### config.mk
export PLATFORM = asap7
export DESIGN_NAME = mem_arbiter_flat
export DESIGN_NICKNAME = d
export VERILOG_FILES = /design/src/rtl/mem_arbiter_if.sv /design/src/rtl/mem_arbiter.sv /design/src/flat_wrapper.sv
export SDC_FILE = /design/constraint.sdc
export NUM_CORES = 1
export LEC_CHECK = 0
export ABC_CLOCK_PERIOD_IN_PS = 730
export BUFFER_PORTS_ARGS = -buffer_cell BUFx2_ASAP7_75t_R
export CAP_MARGIN = 20
export CORE_MARGIN = 1
export CORE_UTILIZATION = 56
export CORNER = TC
export DETAILED_ROUTE_END_ITERATION = 8
export HOLD_SLACK_MARGIN = 3.0
export PLACE_DENSITY = 0.95
export SLEW_MARGIN = 0
export SYNTH_ARGS = -nofsm -noshare
export SYNTH_HDL_FRONTEND = slang
export SYNTH_SLANG_ARGS = --single-unit
### constraint.sdc
# times in ps, capacitances in fF
create_clock -name CLK -period 730 [get_ports CLK]
set_clock_uncertainty 10 [all_clocks]
set_input_delay 109.5 -clock CLK [delete_from_list [all_inputs] [get_ports CLK]]
set_output_delay 109.5 -clock CLK [all_outputs]
set_load 1 [all_outputs]
### src/rtl/mem_arbiter_if.sv
// Bus bundle between the datapath cache ports, the RAM and mem_arbiter.
// slave is the arbiter's view; master is the view of whatever drives requests and the RAM status.
interface mem_arbiter_if;
  logic        iREN;
  logic [31:0] iaddr;
  logic        dREN;
  logic        dWEN;
  logic [31:0] daddr;
  logic [31:0] dstore;
  logic [31:0] ramload;
  logic [1:0]  ramstate;
  logic        ihit;
  logic        dhit;
  logic [31:0] iload;
  logic [31:0] dload;
  logic        ramREN;
  logic        ramWEN;
  logic [31:0] ramaddr;
  logic [31:0] ramstore;
  logic        busy;
  logic        err;

  modport slave (
    input  iREN, iaddr, dREN, dWEN, daddr, dstore, ramload, ramstate,
    output ihit, dhit, iload, dload, ramREN, ramWEN, ramaddr, ramstore, busy, err
  );

  modport master (
    output iREN, iaddr, dREN, dWEN, daddr, dstore, ramload, ramstate,
    input  ihit, dhit, iload, dload, ramREN, ramWEN, ramaddr, ramstore, busy, err
  );
endinterface

### src/rtl/mem_arbiter.sv
// Serialises instruction and data requests onto one single-ported RAM, with
// re-issue on RAM error, a per-attempt timeout, and registered hit/load outputs.
module mem_arbiter #(
  parameter int          TIMEOUT   = 64,
  parameter int          MAX_RETRY = 2,
  parameter logic [31:0] ERR_WORD  = 32'hBAD1BAD1
) (
  input logic          CLK,
  input logic          nRST,
  mem_arbiter_if.slave bus
);
  localparam logic [1:0] IDLE = 2'd0;
  localparam logic [1:0] IACC = 2'd1;
  localparam logic [1:0] DACC = 2'd2;
  localparam logic [1:0] RESP = 2'd3;

  localparam logic [1:0] RAM_FREE   = 2'd0;
  localparam logic [1:0] RAM_BUSY   = 2'd1;
  localparam logic [1:0] RAM_ACCESS = 2'd2;
  localparam logic [1:0] RAM_ERROR  = 2'd3;

  localparam int RW = (MAX_RETRY > 0) ? $clog2(MAX_RETRY + 1) : 1;
  localparam int TW = (TIMEOUT > 1) ? $clog2(TIMEOUT) : 1;
  localparam logic [RW-1:0] RETRY_MAX = RW'(MAX_RETRY);
  localparam logic [TW-1:0] TMO_LAST  = TW'(TIMEOUT - 1);

  function automatic logic [RW-1:0] retry_inc(input logic [RW-1:0] v);
    return (v >= RETRY_MAX) ? v : v + RW'(1);
  endfunction

  function automatic logic [TW-1:0] tmo_inc(input logic [TW-1:0] v);
    return (v >= TMO_LAST) ? v : v + TW'(1);
  endfunction

  logic [1:0]    state;
  logic          last_grant;   // 1 = data port was served last
  logic          grant_d;
  logic          op_wr;
  logic          gap;
  logic          ihit_r;
  logic          dhit_r;
  logic          err_r;
  logic [RW-1:0] retry_cnt;
  logic [TW-1:0] tmo_cnt;
  logic [31:0]   iload_r;
  logic [31:0]   dload_r;
  logic [31:0]   lat_addr;
  logic [31:0]   lat_store;

  logic d_req;
  logic pick_d;
  logic in_acc;
  logic attempt;
  logic acc_ok;
  logic acc_retry;
  logic acc_abort;

  always_comb begin
    d_req     = bus.dREN | bus.dWEN;
    pick_d    = d_req & (~bus.iREN | ~last_grant);
    in_acc    = (state == IACC) || (state == DACC);
    attempt   = in_acc & ~gap;
    acc_ok    = attempt && (bus.ramstate == RAM_ACCESS);
    acc_retry = attempt && (bus.ramstate == RAM_ERROR) && (retry_cnt < RETRY_MAX);
    acc_abort = attempt &&
                (((bus.ramstate == RAM_ERROR) && (retry_cnt >= RETRY_MAX)) ||
                 (((bus.ramstate == RAM_FREE) || (bus.ramstate == RAM_BUSY)) &&
                  (tmo_cnt == TMO_LAST)));
  end

  // RAM drive is combinational from state and the latched request; enables drop during a re-issue gap.
  assign bus.ramREN   = attempt & ~op_wr;
  assign bus.ramWEN   = attempt & op_wr;
  assign bus.ramaddr  = in_acc ? lat_addr : 32'h0;
  assign bus.ramstore = (in_acc & op_wr) ? lat_store : 32'h0;
  assign bus.busy     = (state != IDLE);
  assign bus.ihit     = ihit_r;
  assign bus.dhit     = dhit_r;
  assign bus.err      = err_r;
  assign bus.iload    = iload_r;
  assign bus.dload    = dload_r;

  always_ff @(posedge CLK) begin
    if (state == IDLE) begin
      lat_addr  <= pick_d ? bus.daddr : bus.iaddr;
      lat_store <= bus.dstore;
    end
  end

  always_ff @(posedge CLK or negedge nRST) begin
    if (!nRST) begin
      state      <= IDLE;
      last_grant <= 1'b0;
      grant_d    <= 1'b0;
      op_wr      <= 1'b0;
      gap        <= 1'b0;
      ihit_r     <= 1'b0;
      dhit_r     <= 1'b0;
      err_r      <= 1'b0;
      retry_cnt  <= '0;
      tmo_cnt    <= '0;
      iload_r    <= 32'h0;
      dload_r    <= 32'h0;
    end else begin
      ihit_r <= 1'b0;
      dhit_r <= 1'b0;
      err_r  <= 1'b0;
      case (state)
        IDLE: begin
          retry_cnt <= '0;
          tmo_cnt   <= '0;
          gap       <= 1'b0;
          if (d_req || bus.iREN) begin
            grant_d <= pick_d;
            op_wr   <= pick_d & bus.dWEN;
            state   <= pick_d ? DACC : IACC;
          end
        end
        IACC, DACC: begin
          if (acc_ok || acc_abort) begin
            state <= RESP;
            err_r <= acc_abort;
            if (state == IACC) begin
              ihit_r  <= 1'b1;
              iload_r <= acc_ok ? bus.ramload : ERR_WORD;
            end else begin
              dhit_r <= 1'b1;
              if (!op_wr) dload_r <= acc_ok ? bus.ramload : ERR_WORD;
            end
          end else if (acc_retry) begin
            retry_cnt <= retry_inc(retry_cnt);
            tmo_cnt   <= '0;
            gap       <= 1'b1;
          end else if (gap) begin
            gap <= 1'b0;
          end else begin
            tmo_cnt <= tmo_inc(tmo_cnt);
          end
        end
        RESP: begin
          last_grant <= grant_d;
          state      <= IDLE;
        end
        default: state <= IDLE;
      endcase
    end
  end
endmodule

### src/flat_wrapper.sv
// flat-port wrapper written by rule: the top's interface ports become plain ports
module mem_arbiter_flat 
#(
  parameter int          TIMEOUT   = 64,
  parameter int          MAX_RETRY = 2,
  parameter logic [31:0] ERR_WORD  = 32'hBAD1BAD1
)
  (CLK, nRST, bus_iREN, bus_iaddr, bus_dREN, bus_dWEN, bus_daddr, bus_dstore, bus_ramload, bus_ramstate, bus_ihit, bus_dhit, bus_iload, bus_dload, bus_ramREN, bus_ramWEN, bus_ramaddr, bus_ramstore, bus_busy, bus_err);
  mem_arbiter_if bus_i ();
  input logic CLK;
  input logic nRST;
  input wire logic [$bits(bus_i.iREN)-1:0] bus_iREN;
  input wire logic [$bits(bus_i.iaddr)-1:0] bus_iaddr;
  input wire logic [$bits(bus_i.dREN)-1:0] bus_dREN;
  input wire logic [$bits(bus_i.dWEN)-1:0] bus_dWEN;
  input wire logic [$bits(bus_i.daddr)-1:0] bus_daddr;
  input wire logic [$bits(bus_i.dstore)-1:0] bus_dstore;
  input wire logic [$bits(bus_i.ramload)-1:0] bus_ramload;
  input wire logic [$bits(bus_i.ramstate)-1:0] bus_ramstate;
  output wire logic [$bits(bus_i.ihit)-1:0] bus_ihit;
  output wire logic [$bits(bus_i.dhit)-1:0] bus_dhit;
  output wire logic [$bits(bus_i.iload)-1:0] bus_iload;
  output wire logic [$bits(bus_i.dload)-1:0] bus_dload;
  output wire logic [$bits(bus_i.ramREN)-1:0] bus_ramREN;
  output wire logic [$bits(bus_i.ramWEN)-1:0] bus_ramWEN;
  output wire logic [$bits(bus_i.ramaddr)-1:0] bus_ramaddr;
  output wire logic [$bits(bus_i.ramstore)-1:0] bus_ramstore;
  output wire logic [$bits(bus_i.busy)-1:0] bus_busy;
  output wire logic [$bits(bus_i.err)-1:0] bus_err;
  assign bus_i.iREN = bus_iREN;
  assign bus_i.iaddr = bus_iaddr;
  assign bus_i.dREN = bus_dREN;
  assign bus_i.dWEN = bus_dWEN;
  assign bus_i.daddr = bus_daddr;
  assign bus_i.dstore = bus_dstore;
  assign bus_i.ramload = bus_ramload;
  assign bus_i.ramstate = bus_ramstate;
  assign bus_ihit = bus_i.ihit;
  assign bus_dhit = bus_i.dhit;
  assign bus_iload = bus_i.iload;
  assign bus_dload = bus_i.dload;
  assign bus_ramREN = bus_i.ramREN;
  assign bus_ramWEN = bus_i.ramWEN;
  assign bus_ramaddr = bus_i.ramaddr;
  assign bus_ramstore = bus_i.ramstore;
  assign bus_busy = bus_i.busy;
  assign bus_err = bus_i.err;
  mem_arbiter #(.TIMEOUT(TIMEOUT), .MAX_RETRY(MAX_RETRY), .ERR_WORD(ERR_WORD)) u_core (.CLK(CLK), .nRST(nRST), .bus(bus_i));
endmodule
==> results of run 1 <==
==> Yosys cell counts <==
library cell	n	area, um2
AND2x2	2	0.175
TIEHIx1	1	0.0437
AO21x1	52	4.55
OA22x2	19	2.77
OAI22x1	6	0.875
XOR2x2	1	0.160
AND5x2	1	0.292
OA211x2	38	4.43
OA21x2	23	2.35
OR4x2	1	0.117
OR3x1	25	2.19
INVx2	1	0.0583
BUFx6f	3	0.437
OR2x2	3	0.262
XNOR2x2	1	0.160
BUFx5	1	0.117
AOI21x1	34	3.97
BUFx4f	2	0.233
NOR2x1	102	8.92
DFFASRHQNx1	81	30.7
BUFx3	6	0.525
INVx1	111	4.86
OR4x1	2	0.204
NOR3x1	1	0.160
AND3x1	19	1.66
NAND2x1	42	3.67
OAI21x1	2	0.233
AND4x1	4	0.408
AO32x1	14	1.63
DFFHQNx1	64	18.7
OR3x2	1	0.102
BUFx2	35	2.55
==> how the worst max path moves through the flow <==
stage / startpoint / endpoint / slack [ps] / cells after the start
after detailed placement: u_core.state[0] / u_core.bus.iload[22] / 325 / 4
final: u_core.state[0] / bus_busy / 230 / 3
after global placement: u_core.state[0] / u_core.bus.iload[16] / 328 / 4
after floorplan: u_core.state[0] / bus_ramstore[10] / 404 / 5
after global routing: u_core.state[0] / bus_busy / 217 / 3
after CTS: u_core.state[0] / bus_busy / 240 / 3
==> stage by stage <==
| stage | cells | worst slack, ps | util (%) |
|---|---|---|---|
| final | 1131 | 230 | 73.8 |
| after CTS | 1131 | 240 | 73.8 |
| after global routing | 1131 | 217 | 73.8 |
| after global placement | 1099 | 328 | 70.5 |
| after floorplan | 778 | 404 | - |
| after detailed placement | 1099 | 325 | 70.5 |
==> worst max-delay path: stages, from the launching register on <==
cell and delay, ps:
DFFASRHQNx1 91, AND2x2 54, INVx2 79, BUFx2 47
==> placed cells by master (no fill, tap or decap), drive strengths merged <==
cell type	instances
AND4	4
AOI21	34
AO32	14
OA21	23
NAND2	42
OAI22	6
OR2	3
AND2	2
NOR2	102
NOR3	1
TIEHI	81
AND3	19
BUF	297
OAI21	2
AO21	52
XOR2	1
DFFHQN	64
OR4	3
OA211	38
AND5	1
XNOR2	1
DFFASRHQN	81
OA22	19
INV	119
OR3	26
==> sequential cells by signal (all words and copies together) (netlist names), 2 cells and up <==
name              count
u_core.bus.dload     32
u_core.bus.iload     32
u_core.lat_addr      32
u_core.lat_store     32
u_core.tmo_cnt        6
u_core.retry_cnt      2
u_core.state          2
==> power by group <==
group,switching [W],leakage [nW],internal (W)
logic,0.000301,57.6,0.000272
clock network,0.0000914,8.41,0.000153
registers,0.0000750,28.7,0.000404
==> area by class of cell <==
class / count / area (um2)
Tap cell: 96 / 2.80
Clock buffer: 25 / 5.26
Timing Repair Buffer: 272 / 19.9
Clock inverter: 7 / 0.496
Tie cell: 81 / 3.54
Fill cell: 761 / 44.5
Sequential cell: 145 / 49.4
Multi-Input combinational cell: 393 / 39.3
Inverter: 112 / 4.93
==> routing by layer <==
layer	vias up	wire (um)	track usage (%)	share of wire [%]
M1	2854	-	-	-
M2	3724	698	25.1	33
M3	650	922	19.5	43
M4	117	415	7.87	19
M5	0	99	3.88	4.6
M6	0	0	0	0
M7	-	0	0	0
==> kinds of logic after synthesis <==
family,share of synthesized area [%]
xor gates and xnor gates,0.329
buffers and inverters,9.00
and+or+nand+nor,18.6
AOI/OAI and AO/OA,21.3
other,0.0449
DFF,50.6
==> impl_summary.txt, run 1 <==
----------------------------------------------------
[CTS]
  Number of clock buffers inserted by TritonCTS ... 17
  Deepest clock path buffer count ... 2
  Clk sink count ... 145
  Post-cts resize count ... 0
  CTS root buf ... BUFx4
  Count of hold-fix buffers inserted at cts ... 0
  Maximum level of the CTS H-tree ... 4
  Post-CTS Setup Bufs ... 0
  Clock tree from TritonCTS ... built
  Clock-pin slew on the worst setup and hold paths ... 15 ps
  Clock insertion delay at the later pin of the skew report ... between 80 and 90 ps

[Drt]
  Average wire per cell in the routed design ... ~1.9 um
  Drt first pass iters ... 4
  Number of vias per cell after detailed routing ... 6.49
  Via total after detailed routing ... 7345
  DR DRC count ... 0
  Final WL ... 2140 um
  Number of routed nets with antenna violations ... 0
  Detailed router's first-iteration violation count ... 307

[Floorplan]
  # IOs ... 269
  Die ar. ... 231 um2
  Die outline height ... approximately 15 um
  Starting Density ... 57.3%
  Core footprint ... 170 um2
  Horizontal die dimension ... roughly 15 um
  Floorplan row count ... 48

[Finish]
  Nets@finish ... 1157
  Fraction of final layout cells sized beyond drive strength 1 ... between 30% and 40%
  Antenna Diode Count ... 0
  Final Cell Area ... 126 um2
  Synth-to-layout area growth ... 28.8%

[STA]
  Final-report max-slew violation count ... 0
  Tightest Pin Transition ... ~250 ps
  Hold violation count in the final report ... 0
  Final sum of negative setup slack ... 0 ps
  Clock period minus final worst setup slack ... 500 ps
  Remaining max-slew budget at the tightest pin ... a little under a quarter
  FMAX ... around 2000 MHz
  Setup repair after global routing missed its margin ... false
  Final setup violation count ... 0
  Hold WS ... just under 30 ps
  Final clock period utilization by the worst path ... 68.5%

[Setup path]
  Maximum fanout along the worst path ... 35
  Required arrival time at the worst endpoint ... 611 ps
  Arr. time, crit path ... around 380 ps
  Critical R2R Capture ... u_core.bus.iload[27]
  Startpoint type of the worst setup path ... register
  RR Startpoint ... u_core.state[0]
  Class of the most critical setup path ... register to primary output
  Worst Reg2Reg Path Length in Cells ... 4
  Slack of the worst reg-to-reg path ... ~320 ps
  Nature of the critical path endpoint ... primary output

[Power and ir drop]
  Total power ... 0.00130 W
  LEAKAGE ... between 90 and 100 nW
  Largest voltage drop on the vdd net ... approximately 0.0032 V
  PD cells ... 10300 mW/mm2

[Global route]
  Pin count of the biggest net entering global routing ... a little under 90
  Global-route wire length before repair ... 3350 um
  Total routing resource utilization after global routing ... 11.3%
  Number of global-route vias before repair ... 6824
  Aggregate global routing overflow ... 0

[Placed design]
  Port-buffer cells ... 268
  Final estimated routing congestion in global placement ... approximately 0.6
  Post-DP HPWL ... ~1600 um
  Cell Area, Placed ... 120 um2

[Synth]
  Number of library cell types mapped by synthesis ... 32
  Number of synthesized register bits ... about 150
  Yosys warning total ... 1
  Syn Inst Count ... 698
  Sequential fraction of the synthesis area ... 50.6%
  Netlist Area Pre-Place ... 97.5 um2
  Syn Area/Cell ... 0.140 um2

[Run]
  Reported max-cap violation count ... 0

[Min path]
  Worst Hold Class ... primary input to async pin

[Run status]
  Status ... finished, final reports clean

----------------------------------------------------
No activity file was read; power rests on OpenSTA's default activity.
==> run 2, diff against run 1 <==
--- a/config.mk
+++ b/config.mk
@@ -5,15 +5,16 @@
 export SDC_FILE = /design/constraint.sdc
 export NUM_CORES = 1
 export LEC_CHECK = 0
-export ABC_CLOCK_PERIOD_IN_PS = 730
+export ABC_AREA = 1
+export ABC_CLOCK_PERIOD_IN_PS = 470
 export BUFFER_PORTS_ARGS = -buffer_cell BUFx2_ASAP7_75t_R
 export CAP_MARGIN = 20
 export CORE_MARGIN = 1
-export CORE_UTILIZATION = 56
+export CORE_UTILIZATION = 54
 export CORNER = TC
 export DETAILED_ROUTE_END_ITERATION = 8
 export HOLD_SLACK_MARGIN = 3.0
-export PLACE_DENSITY = 0.95
+export PLACE_DENSITY = 0.9
 export SLEW_MARGIN = 0
 export SYNTH_ARGS = -nofsm -noshare
 export SYNTH_HDL_FRONTEND = slang
==> constraint.sdc (replaced) <==
# times in ps, capacitances in fF
create_clock -name CLK -period 470 [get_ports CLK]
set_clock_uncertainty 10 [all_clocks]
set_input_delay 70.5 -clock CLK [delete_from_list [all_inputs] [get_ports CLK]]
set_output_delay 70.5 -clock CLK [all_outputs]
set_load 1 [all_outputs]
==> run 2 against run 1 <==
  * Sequential share of layout area down 7.2 points
  * Combinational power rose by 130%
  * Non-clock buffer count rose by 111
  * Area after synthesis increased by 19%
  * Critical path depth grew 3
  * Clock-buffer cell count decreased by 7
  * Sequential power rose by 65%
  * Critical path type unchanged
==> impl_summary.txt, run 2 <==
----------------------------------------------------
[Run status]
  Status ... finished, final reports clean

[Synth]
  Yosys warning total ... 1 (unchanged)
  Fraction of synthesis flops using an asynchronous set or reset pin ... 55.9% (unchanged)
  Number of synthesized register bits ... 145 (unchanged)
  Syn Inst Count ... 807 (+16%)
  Area share of the largest cell type after synthesis ... 26.4% (-5.1 points)
  Count leader, synth ... NOR2x1
  List of most frequent post-synthesis cells ... NOR2x1, INVx1, DFFASRHQNx1
  Leading cell types by total area after synthesis ... DFFASRHQNx1, DFFHQNx1, NOR2x1
  Syn Area/Cell ... 0.144 um2 (+3.1%)
  Cell taking the most area after synthesis ... DFFASRHQNx1
  Sequential fraction of the synthesis area ... 42.5% (-8.1 points)
  Netlist Area Pre-Place ... 116 um2 (+19%)
  Number of library cell types mapped by synthesis ... 25 (-22%)
  Most frequently used flop master after synthesis ... DFFASRHQNx1

[Finish]
  Antenna Diode Count ... 0 (unchanged)
  Most frequent standard cell in the layout excluding fill and tap cells ... BUFx2
  Synth-to-layout area growth ... 32.4%
  Leading cell types in the layout, fill and taps excluded ... BUFx2, NOR2x1, INVx1
  Fraction of final layout cells sized beyond drive strength 1 ... 40.9% (+2.8 points)
  FILL cells ... 948 (+25%)
  Sequential cell area ... 49.4 um2 (unchanged)
  Nets@finish ... 1369 (+18%)
  Area of combinational cells with multiple inputs ... 57.8 um2 (+47%)
  Final Cell Area ... 154 um2 (+22%)

[Setup path]
  Nature of the critical path endpoint ... primary output
  Dominant delay contributor by cell family on the critical path ... buffers and inverters
  RR Startpoint ... u_core.state[0]
  Slowest cell on the critical path ... DFFASRHQNx1
  Source of the critical timing path ... u_core.state[1]
  Required arrival time at the worst endpoint ... 390 ps (-221 ps)
  Critical path, cell by cell ... INVx3 > NAND2x2 > NAND2x2 > BUFx5 > NOR2x1 > BUFx2
  Crit path top cell by count ... NAND2x2
  Class of the most critical setup path ... register to primary output
  Startpoint type of the worst setup path ... register
  Arr. time, crit path ... 377 ps (-3 ps)
  Maximum fanout along the worst path ... 36 (+2.9%)
  Largest stage delay on the critical path ... 86 ps (-6 ps)
  Worst path buffer plus inverter count ... 3 (+1)

[CTS]
  Clk sink count ... 145 (unchanged)
  Clock tree from TritonCTS ... built
  Clock-pin slew on the worst setup and hold paths ... 18 ps (+3 ps)
  Clock insertion delay at the later pin of the skew report ... 85 ps (+3 ps)
  Number of clock buffers inserted by TritonCTS ... 17 (unchanged)
  Deepest clock path buffer count ... 2 (unchanged)
  CTS root buf ... BUFx4
  Maximum level of the CTS H-tree ... 4 (unchanged)

[Power and ir drop]
  Largest voltage drop on the vdd net ... 0.00733 V (+130%)
  LEAKAGE ... 113 nW (+20%)
  Total power ... 0.00250 W (+93%)
  PD cells ... 16300 mW/mm2 (+58%)

[Placed design]
  Port-buffer cells ... 268 (unchanged)
  Cell Area, Placed ... 140 um2 (+17%)
  Final estimated routing congestion in global placement ... 0.596 (+2.0%)
  Post-DP HPWL ... 1920 um (+18%)

[STA]
  Final setup violation count ... 0 (unchanged)
  Final clock period utilization by the worst path ... a little over nine tenths
  Final sum of negative setup slack ... 0 ps (unchanged)
  Tightest Pin Transition ... 211 ps (-34.8 ps)
  FMAX ... 2190 MHz
  Hold violation count in the final report ... 0 (unchanged)
  Setup repair after global routing missed its margin ... false
  Clock period minus final worst setup slack ... 457 ps
  Final-report max-slew violation count ... 0 (unchanged)
  Remaining max-slew budget at the tightest pin ... 34.1% (+11 points)
  Hold WS ... 9.88 ps (-19.9 ps)

[Drt]
  Number of routed nets with antenna violations ... 0 (unchanged)
  Final WL ... 2760 um (+29%)
  DR DRC count ... 0 (unchanged)
  Detailed router's first-iteration violation count ... 195 (-36%)
  Drt first pass iters ... 4 (unchanged)
  Number of vias per cell after detailed routing ... 6.53 (+0.57%)
  Average wire per cell in the routed design ... 2.04 um (+8.0%)
  Via total after detailed routing ... 8850 (+20%)

[Floorplan]
  Floorplan row count ... 54 (+13%)
  Die ar. ... 278 um2 (+20%)
  Starting Density ... 54.4% (-2.9 points)
  Horizontal die dimension ... 16.7 um (+9.7%)
  Core footprint ... 213 um2 (+25%)
  # IOs ... 269 (unchanged)
  Die outline height ... 16.7 um (+9.7%)

[Global route]
  Number of global-route vias before repair ... 8731 (+28%)
  Global-route wire length before repair ... 4410 um (+32%)
  Total routing resource utilization after global routing ... 12.2% (+0.92 points)
  Pin count of the biggest net entering global routing ... 82 (-5.7%)
  Aggregate global routing overflow ... 0 (unchanged)

[Min path]
  Worst Hold Class ... primary input to register
  Worst Hold Launch ... bus_ramload[14]

[Run]
  Reported max-cap violation count ... 0 (unchanged)

----------------------------------------------------
run 2: cell count changes after synthesis, moves of 30 or more:
cell,before,now
NAND3x2,0,30
OAI21x1,2,69
NOR2x1,102,163
OA211x2,38,1
NAND2x2,0,32
NAND2x1,42,10
run 2: logic make-up after synthesis:
kind of cell / synth area share, %
and+or+nand+nor: 31.5
AOI/OAI and AO/OA: 18.1
buffers and inverters: 7.72
DFF: 42.5
xor gates and xnor gates: 0.138
other: 0.0377
run 2: power breakdown:
part / internal (W) / total (W) / switching [W] / leakage [nW]
clock: 0.000193 / 0.000373 / 0.000181 / 7.94
combinational: 0.000558 / 0.00134 / 0.000782 / 77.0
sequential: 0.000669 / 0.000789 / 0.000120 / 28.5
total: 0.00142 / 0.00250 / 0.00108 / 113
run 2: path summary, 6_finish.rpt:
kind | end | slack, ps | cells after the start
max | bus_ramaddr[21] | 13 | 6
min in group asynchronous | u_core.bus.iload[11] | 11 | 3
max reg2reg | u_core.bus.dload[21] | 54 | 11
max in group asynchronous | u_core.state[0] | 377 | 3
min | u_core.bus.iload[14] | 10 | 3
min reg2reg | u_core.last_grant | 45 | 1
run 2: per-layer routing:
metal | track usage (%) | vias to the layer above | wire, um
M1 | - | 3357 | -
M2 | 25.9 | 4662 | 897
M3 | 23.8 | 713 | 1310
M4 | 7.01 | 118 | 449
M5 | 3.49 | 0 | 107
M6 | 0 | 0 | 0
M7 | 0 | - | 0
run 2: layout make-up:
type / instances / share of cell area [%]
Multi-Input combinational cell: 509 / 37.6
Sequential cell: 145 / 32.1
Timing Repair Buffer: 383 / 18.6
Inverter: 97 / 2.84
Clock buffer: 18 / 2.47
Tie cell: 81 / 2.30
Tap cell: 108 / 2.05
Clock inverter: 14 / 2.01
run 2: repair_timing:
item                                    4_1_cts  5_1_grt
gates resized for setup                       1        2
hold buffers                                 96        1
setup buffers                                 0        0
hold endpoints to repair                     64        1
endpoints found under the setup margin        1       27
run 2: worst min-delay path: stages:
cell and delay (ps):
BUFx2 16, AND3x1 15, AO21x1 17
run 2: stage by stage:
| step | instances | utilization [%] | worst slack, ps |
|---|---|---|---|
| finish | 1355 | 72.1 | 12.6 |
| global route | 1355 | 72.1 | 1.09 |
| CTS | 1354 | 72.0 | 7.46 |
| detailed placement | 1226 | 65.5 | 58.7 |
| global placement | 1226 | 65.5 | 67.4 |
| floorplan | 887 | - | 94.1 |
==> run 3, diff against run 2 <==
--- a/config.mk
+++ b/config.mk
@@ -6,15 +6,15 @@
 export NUM_CORES = 1
 export LEC_CHECK = 0
 export ABC_AREA = 1
-export ABC_CLOCK_PERIOD_IN_PS = 470
+export ABC_CLOCK_PERIOD_IN_PS = 590
 export BUFFER_PORTS_ARGS = -buffer_cell BUFx2_ASAP7_75t_R
 export CAP_MARGIN = 20
 export CORE_MARGIN = 1
-export CORE_UTILIZATION = 54
+export CORE_UTILIZATION = 58
 export CORNER = TC
 export DETAILED_ROUTE_END_ITERATION = 8
 export HOLD_SLACK_MARGIN = 3.0
-export PLACE_DENSITY = 0.9
+export PLACE_DENSITY = 0.95
 export SLEW_MARGIN = 0
 export SYNTH_ARGS = -nofsm -noshare
 export SYNTH_HDL_FRONTEND = slang
==> constraint.sdc (replaced) <==
# times in ps, capacitances in fF
create_clock -name CLK -period 590 [get_ports CLK]
set_clock_uncertainty 10 [all_clocks]
set_input_delay 88.5 -clock CLK [delete_from_list [all_inputs] [get_ports CLK]]
set_output_delay 88.5 -clock CLK [all_outputs]
set_load 1 [all_outputs]
==> run 3 against run 2 <==
  * Cell area down 5.6%
  * Hold slack better by 4.4 ps
  * Via count down 5.9%
  * Critical path type unchanged
  * Largest cell class unchanged
  * Highest routed layer unchanged
==> impl_summary.txt, run 3 (synthesized netlist as in run 2, its figures left out) <==
----------------------------------------------------
[Run status]
  Status ... finished, final reports clean

[STA]
  Setup repair after global routing missed its margin ... false
  Clock period minus final worst setup slack ... 555 ps
  Final-report max-slew violation count ... 0 (unchanged)
  Worst-case setup margin in the final layout ... 35.5 ps (+22.9 ps)
  Final setup violation count ... 0 (unchanged)
  Hold violation count in the final report ... 0 (unchanged)
  Remaining max-slew budget at the tightest pin ... 14.6% (-19 points)
  Tightest Pin Transition ... 273 ps (+62.3 ps)
  FMAX ... 1800 MHz
  Final sum of negative setup slack ... 0 ps (unchanged)
  Hold WS ... 14.3 ps (+4.45 ps)
  Final clock period utilization by the worst path ... 94.0%

[Drt]
  Drt first pass iters ... 4 (unchanged)
  Final WL ... 2580 um (-6.6%)
  Number of vias per cell after detailed routing ... 6.68 (+2.3%)
  Via total after detailed routing ... 8325 (-5.9%)
  Number of routed nets with antenna violations ... 0 (unchanged)
  Average wire per cell in the routed design ... 2.07 um (+1.6%)
  Detailed router's first-iteration violation count ... 191 (-2.1%)
  DR DRC count ... 0 (unchanged)

[Setup path]
  Nature of the critical path endpoint ... primary output
  Maximum fanout along the worst path ... 33 (-8.3%)
  Critical path, cell by cell ... INVx3 > NAND2x1 > AO21x2 > NOR2x1 > BUFx2
  Source of the critical timing path ... u_core.state[0]
  Slowest cell on the critical path ... AO21x2
  Class of the most critical setup path ... register to primary output
  Arr. time, crit path ... 456 ps (+79 ps)
  Largest stage delay on the critical path ... 117 ps (+31 ps)
  Required arrival time at the worst endpoint ... 492 ps (+102 ps)
  Dominant delay contributor by cell family on the critical path ... compound AO/OA/AOI/OAI gates
  RR Startpoint ... u_core.state[1]
  Worst path buffer plus inverter count ... 2 (-1)
  Startpoint type of the worst setup path ... register

[CTS]
  Deepest clock path buffer count ... 2 (unchanged)
  Number of clock buffers inserted by TritonCTS ... 17 (unchanged)
  Post-cts resize count ... 0 (-1)
  Clk sink count ... 145 (unchanged)
  Clock insertion delay at the later pin of the skew report ... 83 ps (-2 ps)
  CTS root buf ... BUFx4
  Clock tree from TritonCTS ... built
  Post-CTS Setup Bufs ... 0 (unchanged)
  Clock-pin slew on the worst setup and hold paths ... 18 ps (about the same)
  Count of hold-fix buffers inserted at cts ... 0 (-100%)
  Maximum level of the CTS H-tree ... 4 (unchanged)

[Global route]
  Global-route wire length before repair ... 4020 um (-8.9%)
  GRT busiest layer ... M3
  Pin count of the biggest net entering global routing ... 89 (+8.5%)
  M4 Track Usage GR ... 8.18% (+1.2 points)
  Aggregate global routing overflow ... 0 (unchanged)
  Total routing resource utilization after global routing ... 11.9% (-0.29 points)
  M3 GRT Util ... 23.8% (about the same)
  Global routing usage on M2 ... 23.2% (-2.7 points)
  Number of global-route vias before repair ... 7947 (-9.0%)

[Power and ir drop]
  PD cells ... 13400 mW/mm2 (-18%)
  LEAKAGE ... 106 nW (-6.5%)
  Combinational group share of total power ... 51.4% (-2.2 points)
  Cell-internal power ... 0.00112 W (-21%)
  Power spent charging and discharging nets ... 0.000826 W (-24%)
  Sequential fraction of design power ... 32.3% (+0.8 points)
  Largest voltage drop on the vdd net ... 0.00639 V (-13%)
  Clock group share of total power ... 16.3% (+1.4 points)
  Net switching share of the total power ... 42.5% (-0.80 points)

[Finish]
  Synth-to-layout area growth ... 25.0%
  Leading cell types in the layout, fill and taps excluded ... BUFx2, NOR2x1, INVx1
  Post-layout instance count excluding filler cells ... 1246 (-8.0%)
  Antenna Diode Count ... 0 (unchanged)
  Fraction of final layout cells sized beyond drive strength 1 ... 35.5% (-5.4 points)
  Most frequent standard cell in the layout excluding fill and tap cells ... BUFx2
  FILL cells ... 877 (-7.5%)
  Nets@finish ... 1264 (-7.7%)

[Run]
  Reported max-cap violation count ... 0 (unchanged)

[Floorplan]
  Die ar. ... 261 um2 (-6.1%)
  Die outline height ... 16.2 um (-3.1%)
  Horizontal die dimension ... 16.2 um (-3.1%)
  # IOs ... 269 (unchanged)
  Starting Density ... 58.7% (+4.3 points)
  Floorplan row count ... 52 (-3.7%)
  Core footprint ... 198 um2 (-7.3%)

[Placed design]
  Worst setup timing slack at the placement stage ... 63.5 ps (+4.82 ps)
  Post-DP HPWL ... 1940 um (+0.91%)
  Port-buffer cells ... 268 (unchanged)
  Final estimated routing congestion in global placement ... 0.578 (-3.0%)
  Count of placed standard cells including taps ... 1214 (-0.98%)

[Min path]
  Worst Hold Launch ... bus_daddr[14]
  Worst Hold Class ... primary input to register

----------------------------------------------------
[run 3: cell types whose count changed in the layout (fill, tap and decap cells not counted), sizes merged]
cell | previous run | this run
BUF | 401 | 300
INV | 104 | 105
CKINVDC | 7 | 2
[run 3: cell type report]
class	instances	area (um2)	share of cell area, %
Multi-Input combinational cell	509	57.8	39.8
Sequential cell	145	49.4	34.0
Timing Repair Buffer	278	20.7	14.3
Clock buffer	22	5.00	3.44
Inverter	97	4.37	3.01
Tie cell	81	3.54	2.44
Tap cell	104	3.03	2.09
Clock inverter	10	1.40	0.964
[run 3: worst reg2reg max path, stage delays in order (launching register included)]
cell and delay [ps]:
DFFASRHQNx1 86, INVx3 27, NAND2x2 26, NAND2x2 23, NOR3x1 53, AOI21x1 79, NOR2x1 90, INVx1 94
AO21x1 34
[run 3: per-layer routing]
layer,vias to the layer above,wire length [um]
M6,0,0
M7,-,0
M2,4303,791
M4,134,458
M3,740,1230
M1,3148,-
M5,0,102
[run 3: final timing paths]
kind                                         to  slack [ps]  depth (start not counted)
min in group asynchronous   u_core.bus.iload[9]          26                          1
min reg2reg                 u_core.lat_addr[23]          45                          1
max reg2reg                u_core.bus.iload[17]          49                          8
max in group asynchronous       u_core.state[0]         394                          2
min                         u_core.lat_addr[14]          14                          3
max                            bus_ramstore[14]          35                          5
[run 3: stage by stage]
stage	power, W	instance area, um2	util, %
after floorplan	0.00142	120	-
after global placement	0.00161	139	70.2
after detailed placement	0.00163	139	70.2
after CTS	0.00195	145	73.4
after global routing	0.00201	145	73.4
final	0.00194	145	73.4
[run 3: power by group through the flow]
stage	sequential (W)	clock [W]	combinational, W
2_1_floorplan	0.000624	0	0.000793
6_report	0.000627	0.000317	0.00100
3_3_place_gp	0.000632	0	0.000981
3_5_place_dp	0.000635	0	0.000995
5_1_grt	0.000634	0.000327	0.00105
4_1_cts	0.000628	0.000318	0.00100
